<file path="config.mk">
export PLATFORM = ihp-sg13g2
export DESIGN_NAME = mby_egr_pod_inject
export DESIGN_NICKNAME = d
export VERILOG_FILES = /design/src/rtl/mby_gmm_pkg.sv /design/src/rtl/mby_egr_pod_fifo.sv /design/src/rtl/mby_egr_pod_inject.sv
export SDC_FILE = /design/constraint.sdc
export NUM_CORES = 1
export LEC_CHECK = 0
export BUFFER_PORTS_ARGS = -buffer_cell sg13g2_buf_2
export CORE_MARGIN = 20
export CORE_UTILIZATION = 55
export CTS_CLUSTER_DIAMETER = 50
export DETAILED_ROUTE_END_ITERATION = 10
export GPL_ROUTABILITY_DRIVEN = 0
export PLACE_DENSITY = 0.78
export SLEW_MARGIN = 20
export SYNTH_ARGS = -nofsm -noshare
export SYNTH_HDL_FRONTEND = slang
export SYNTH_SLANG_ARGS = --single-unit
</file>
<file path="constraint.sdc">
create_clock -name cclk -period 2.1 [get_ports cclk]
set_input_delay 0.42 -clock cclk [delete_from_list [all_inputs] [get_ports cclk]]
set_output_delay 0.42 -clock cclk [all_outputs]
set_load 0.01 [all_outputs]
</file>
<file path="src/rtl/mby_gmm_pkg.sv">
// Shared GMM types: pod pointer width, ring slot format and injector FSM states.
package mby_gmm_pkg;

    localparam int unsigned MBY_POD_PTR_W = 16;

    // One slot of the pod pointer ring, shared with GPM.
    typedef struct packed {
        logic                     valid;
        logic [MBY_POD_PTR_W-1:0] pod_ptr;
    } mby_pod_ptr_ring_t;

    typedef enum logic [1:0] {
        POD_INJ_IDLE    = 2'd0,
        POD_INJ_ARMED   = 2'd1,
        POD_INJ_STARVED = 2'd2
    } mby_pod_inj_state_t;

endpackage

</file>
<file path="src/rtl/mby_egr_pod_fifo.sv">
// Synchronous dirty-pod FIFO; head is presented on dout while non-empty.
module mby_egr_pod_fifo
    import mby_gmm_pkg::*;
#(
    parameter int unsigned FIFO_DEPTH = 16,
    parameter int unsigned WIDTH      = MBY_POD_PTR_W
) (
    input  logic                        cclk,
    input  logic                        reset_n,
    input  logic                        push,
    input  logic                        pop,
    input  logic [WIDTH-1:0]            din,
    output logic [WIDTH-1:0]            dout,
    output logic                        full,
    output logic                        empty,
    output logic [$clog2(FIFO_DEPTH):0] count
);

    localparam int unsigned AW = $clog2(FIFO_DEPTH);
    localparam int unsigned CW = AW + 1;

    logic [WIDTH-1:0] mem [FIFO_DEPTH];
    logic [AW-1:0]    wr_ptr;
    logic [AW-1:0]    rd_ptr;
    logic             push_ok;
    logic             pop_ok;

    assign full    = (count == CW'(FIFO_DEPTH));
    assign empty   = (count == '0);
    // No push while full, even when a pop happens in the same cycle.
    assign push_ok = push && !full;
    assign pop_ok  = pop && !empty;
    assign dout    = mem[rd_ptr];

    // Pointer and occupancy tracking; pointers wrap naturally at the power-of-2 depth.
    always_ff @(posedge cclk) begin
        if (!reset_n) begin
            wr_ptr <= '0;
            rd_ptr <= '0;
            count  <= '0;
        end else begin
            if (push_ok) wr_ptr <= wr_ptr + AW'(1);
            if (pop_ok)  rd_ptr <= rd_ptr + AW'(1);
            case ({push_ok, pop_ok})
                2'b10:   count <= count + CW'(1);
                2'b01:   count <= count - CW'(1);
                default: count <= count;
            endcase
        end
    end

    // Storage array; contents need no reset since occupancy gates their use.
    always_ff @(posedge cclk) begin
        if (push_ok) mem[wr_ptr] <= din;
    end

endmodule

</file>
<file path="src/rtl/mby_egr_pod_inject.sv">
// Inserts buffered dirty pods into empty, unstalled slots of one pod ring direction.
module mby_egr_pod_inject
    import mby_gmm_pkg::*;
#(
    parameter int unsigned FIFO_DEPTH    = 16,
    parameter int unsigned STARVE_THRESH = 64
) (
    input  logic                        cclk,
    input  logic                        reset_n,
    input  logic                        dirty_pod_valid,
    input  logic [MBY_POD_PTR_W-1:0]    dirty_pod_ptr,
    output logic                        dirty_pod_ready,
    input  mby_pod_ptr_ring_t           pod_ring_in,
    output mby_pod_ptr_ring_t           pod_ring_out,
    input  logic                        pod_ring_stall_in,
    output logic [$clog2(FIFO_DEPTH):0] fifo_count,
    output logic                        inject_pulse,
    output logic                        starved
);

    localparam int unsigned CW    = $clog2(FIFO_DEPTH) + 1;
    localparam int unsigned BLK_W = $clog2(STARVE_THRESH + 1);

    mby_pod_inj_state_t       state_q, state_d;
    logic [BLK_W-1:0]         blk_q, blk_d;
    logic [MBY_POD_PTR_W-1:0] head;
    logic                     full;
    logic                     empty;
    logic                     push;
    logic                     inj;
    logic [CW-1:0]            count_after;

    assign push            = dirty_pod_valid && !full;
    assign inj             = !pod_ring_in.valid && !pod_ring_stall_in && !empty;
    assign dirty_pod_ready = !full;
    assign count_after     = fifo_count + CW'(push) - CW'(inj);
    assign starved         = (state_q == POD_INJ_STARVED);

    mby_egr_pod_fifo #(
        .FIFO_DEPTH (FIFO_DEPTH),
        .WIDTH      (MBY_POD_PTR_W)
    ) u_fifo (
        .cclk    (cclk),
        .reset_n (reset_n),
        .push    (push),
        .pop     (inj),
        .din     (dirty_pod_ptr),
        .dout    (head),
        .full    (full),
        .empty   (empty),
        .count   (fifo_count)
    );

    // Next-state and block-counter logic; the counter saturates at STARVE_THRESH.
    always_comb begin
        state_d = state_q;
        blk_d   = blk_q;
        case (state_q)
            POD_INJ_IDLE: begin
                blk_d = '0;
                if (push) state_d = POD_INJ_ARMED;
            end
            POD_INJ_ARMED, POD_INJ_STARVED: begin
                if (inj) begin
                    blk_d   = '0;
                    state_d = (count_after == '0) ? POD_INJ_IDLE : POD_INJ_ARMED;
                end else begin
                    if (blk_q != BLK_W'(STARVE_THRESH)) blk_d = blk_q + BLK_W'(1);
                    if (blk_d == BLK_W'(STARVE_THRESH)) state_d = POD_INJ_STARVED;
                end
            end
            default: begin
                state_d = POD_INJ_IDLE;
                blk_d   = '0;
            end
        endcase
    end

    // FSM and block counter state.
    always_ff @(posedge cclk) begin
        if (!reset_n) begin
            state_q <= POD_INJ_IDLE;
            blk_q   <= '0;
        end else begin
            state_q <= state_d;
            blk_q   <= blk_d;
        end
    end

    // Ring flop: inject the head into a free slot, otherwise forward the upstream slot.
    always_ff @(posedge cclk) begin
        if (!reset_n) begin
            pod_ring_out <= '0;
            inject_pulse <= 1'b0;
        end else begin
            inject_pulse <= inj;
            if (inj) begin
                pod_ring_out.valid   <= 1'b1;
                pod_ring_out.pod_ptr <= head;
            end else begin
                pod_ring_out <= pod_ring_in;
            end
        end
    end

endmodule

</file>
==> flow_summary.json <==
{
  "outcome": "complete, no violations",
  "start_util": 0.562,
  "grt_pass1_wl_um": 65900,
  "critPathLaunchType": "flop",
  "tightest_slew_ps": 493,
  "drt-pass1-iter-count": 4,
  "hold_viol": 0,
  "chipHeight_um": 256,
  "synth_top_area_frac": 0.573,
  "yosysMostFrequentCell": "dfrbpq_1",
  "cp_common_cell": "buf_1",
  "fin_crit_sh": 0.856,
  "ys.flop_type": "dfrbpq_1",
  "ys_ff_latch": 300,
  "swShare": 0.157,
  "period_needed_ps": 1800,
  "cpMaxStageDelayCell": "nand2_1",
  "core_area_sq_um": 45600,
  "critPathTopFamily": "simple AND/OR/NAND/NOR gates",
  "cts_tree": "built",
  "yosysUniqueCellTypes": 36,
  "pin_count": 62,
  "hp-class": "in -> reg",
  "power.share.sequential": 0.567,
  "synthesis.area_sq_um": 25700,
  "slew_violations": 0,
  "hold_buffers": 0,
  "end_kind": "flop",
  "fillCellCount": 1926,
  "p_switching_mw": 2.40,
  "viasPerCell": 5.86,
  "crit_arrival_ps": 1990,
  "fin_total_pwr_mw": 15.3,
  "drive_gt1_frac": 0.129,
  "synth-seq-area-share": 0.573,
  "fin_tns_setup_ps": 0,
  "die-area_sq_um": 65500,
  "setup_violations": 0,
  "crit_type": "reg -> reg",
  "critical_path_required_ps": 2290,
  "maxCapViolCount": 0,
  "grt_antenna_before_repair": 0,
  "pwr-share-comb": 0.066,
  "wire_per_inst_um": 30.7,
  "clock-sinks": 300,
  "drtIter0Drc": 464,
  "crit_chain": "or4_2 > o21ai_1 > buf_1 > nor3_1 > nand2_1 > buf_1 > mux2_1",
  "max_freq_mhz": 556,
  "synthTopCellsByCount": "dfrbpq_1, mux2_1, mux4_1",
  "grt_start_max_net_pins": 9,
  "post-cts-setup-buffers": 0,
  "num_rows": 56,
  "pwr-share-clk": 0.367,
  "yosysTopAreaCell": "dfrbpq_1",
  "crit_path_max_incr_delay_ps": 380,
  "cts_resized": 0,
  "drt-total-wl_um": 42600,
  "overflow": 0,
  "fp.dieW_um": 256,
  "clk_path_buf_depth": 3,
  "leakagePower_nw": 1180,
  "clock_latency_ps": 320,
  "io_buffers": 61,
  "tap_cells": 0,
  "cts_made_buffers": 52,
  "area_delta_synth_final_pct": 18.7,
  "ant_nets": 0,
  "synth_cells": 942,
  "synthTopCellsByArea": "dfrbpq_1, mux2_1, mux4_1",
  "drcViolationCount": 0,
  "finalClockSkew_ps": 10.6,
  "ir_drop_uv": 10200,
  "crit_fanout": 7,
  "rsz0062_at_grt": "no",
  "power.internal_mw": 12.9,
  "syn_area_per_cell_sq_um": 27.2,
  "cp_num_buf_inv": 2,
  "cts_root_buf": "buf_8",
  "power.density_nw_per_um2": 503,
  "slew_headroom": 0.803,
  "nNetsFinal": 1402,
  "vias": 8144,
  "post-dp-hpwl_um": 31300,
  "antenna_cells": 0,
  "grt_util_all_layers": 0.0866,
  "grt_pass1_vias": 8936,
  "ys_warn_count": 1,
  "clk_pin_slew_ps": 30,
  "htree_levels": 3,
  "drv_fanout": 0
}
## worst min-delay path: cells and delay by family
kind | cells | cell delay (ps)
buffers and inverters | 1 | 60
AND/OR/NAND/NOR | 2 | 70
## stage by stage
step | utilization | hold WS (ps) | setup WS, ps | cells | area, sq um
finish | 0.668 | 274 | 303 | 1390 | 30500
global route | 0.668 | 242 | 209 | 1390 | 30500
CTS | 0.668 | 246 | 320 | 1390 | 30500
detailed placement | 0.610 | 309 | 272 | 1311 | 27800
global placement | 0.610 | 308 | 274 | 1311 | 27800
floorplan | - | 287 | 754 | 1241 | 27800
## kinds of logic (layout without fill, tap and decap cells)
group	Yosys count	count (layout)	synth area share
AO/OA/AOI/OAI	34	34	0.0143
other	1	300	0.000283
XOR/XNOR	17	17	0.00962
multiplexers	355	355	0.301
AND/OR/NAND/NOR	119	119	0.0408
flip-flops	300	300	0.573
buffers and inverters	116	265	0.0609
## cell usage in the layout (no fill, tap or decap), types with 3 or more instances in the layout
| cell type | count |
|---|---|
| nand2_1 | 35 |
| nor2b_1 | 5 |
| or2_1 | 3 |
| nand3_1 | 22 |
| tiehi | 300 |
| xnor2_1 | 11 |
| a22oi_1 | 19 |
| o21ai_1 | 6 |
| buf_8 | 17 |
| dfrbpq_1 | 300 |
| nor3_1 | 6 |
| a21oi_1 | 4 |
| inv_2 | 8 |
| inv_1 | 23 |
| mux2_1 | 285 |
| mux2_2 | 6 |
| nor2_1 | 27 |
| nor4_1 | 5 |
| buf_1 | 78 |
| nand4_1 | 3 |
| xor2_1 | 6 |
| buf_16 | 49 |
| nor3_2 | 3 |
| buf_2 | 87 |
| mux4_1 | 64 |
## routing by layer
metal | wire [um] | up-vias | global-route usage
Metal3 | 18400 | 131 | 0.133
Metal5 | 2 | - | 0
Metal2 | 23300 | 3718 | 0.222
Metal1 | - | 4293 | -
Metal4 | 938 | 2 | 0.000533
## layout make-up
type | count | area [sq um] | share of cell area
flip-flops and latches | 300 | 14700 | 0.482
clock buffers | 61 | 2510 | 0.0822
tie cells | 300 | 2180 | 0.0715
inverters | 14 | 76.2 | 0.00250
clock inverters | 18 | 118 | 0.00387
multi-input cells | 525 | 9390 | 0.308
repair buffers | 172 | 1500 | 0.0493
## final timing paths
check                          from                 to  slack [ps]  cells past startpoint
hold / removal      pod_ring_in[12]   pod_ring_out[12]         270                      3
setup / recovery    u_fifo.count[0]  u_fifo.mem[1][12]         300                      7
hold reg to reg   u_fifo.mem[12][3]  u_fifo.mem[12][3]         310                      1
setup reg to reg    u_fifo.count[0]  u_fifo.mem[1][12]         300                      7
## power groups by stage
| stage | clock network (mW) | registers, mW | logic [mW] |
|---|---|---|---|
| floorplan | 0 | 8.67 | 0.830 |
| global placement | 0 | 8.74 | 0.966 |
| detailed placement | 0 | 8.75 | 0.987 |
| CTS | 5.66 | 8.70 | 1.00 |
| global route | 5.87 | 8.73 | 1.10 |
| finish | 5.63 | 8.69 | 1.01 |
## registers in the layout (all words and copies together), names as in the netlist, named ones only
signal and flops:
inject_pulse 1, u_fifo.mem 256, u_fifo.rd_ptr 4, pod_ring_out 17, state_q 2, u_fifo.wr_ptr 4, blk_q 7, u_fifo.count 5
(Power assumes the default switching activity.)
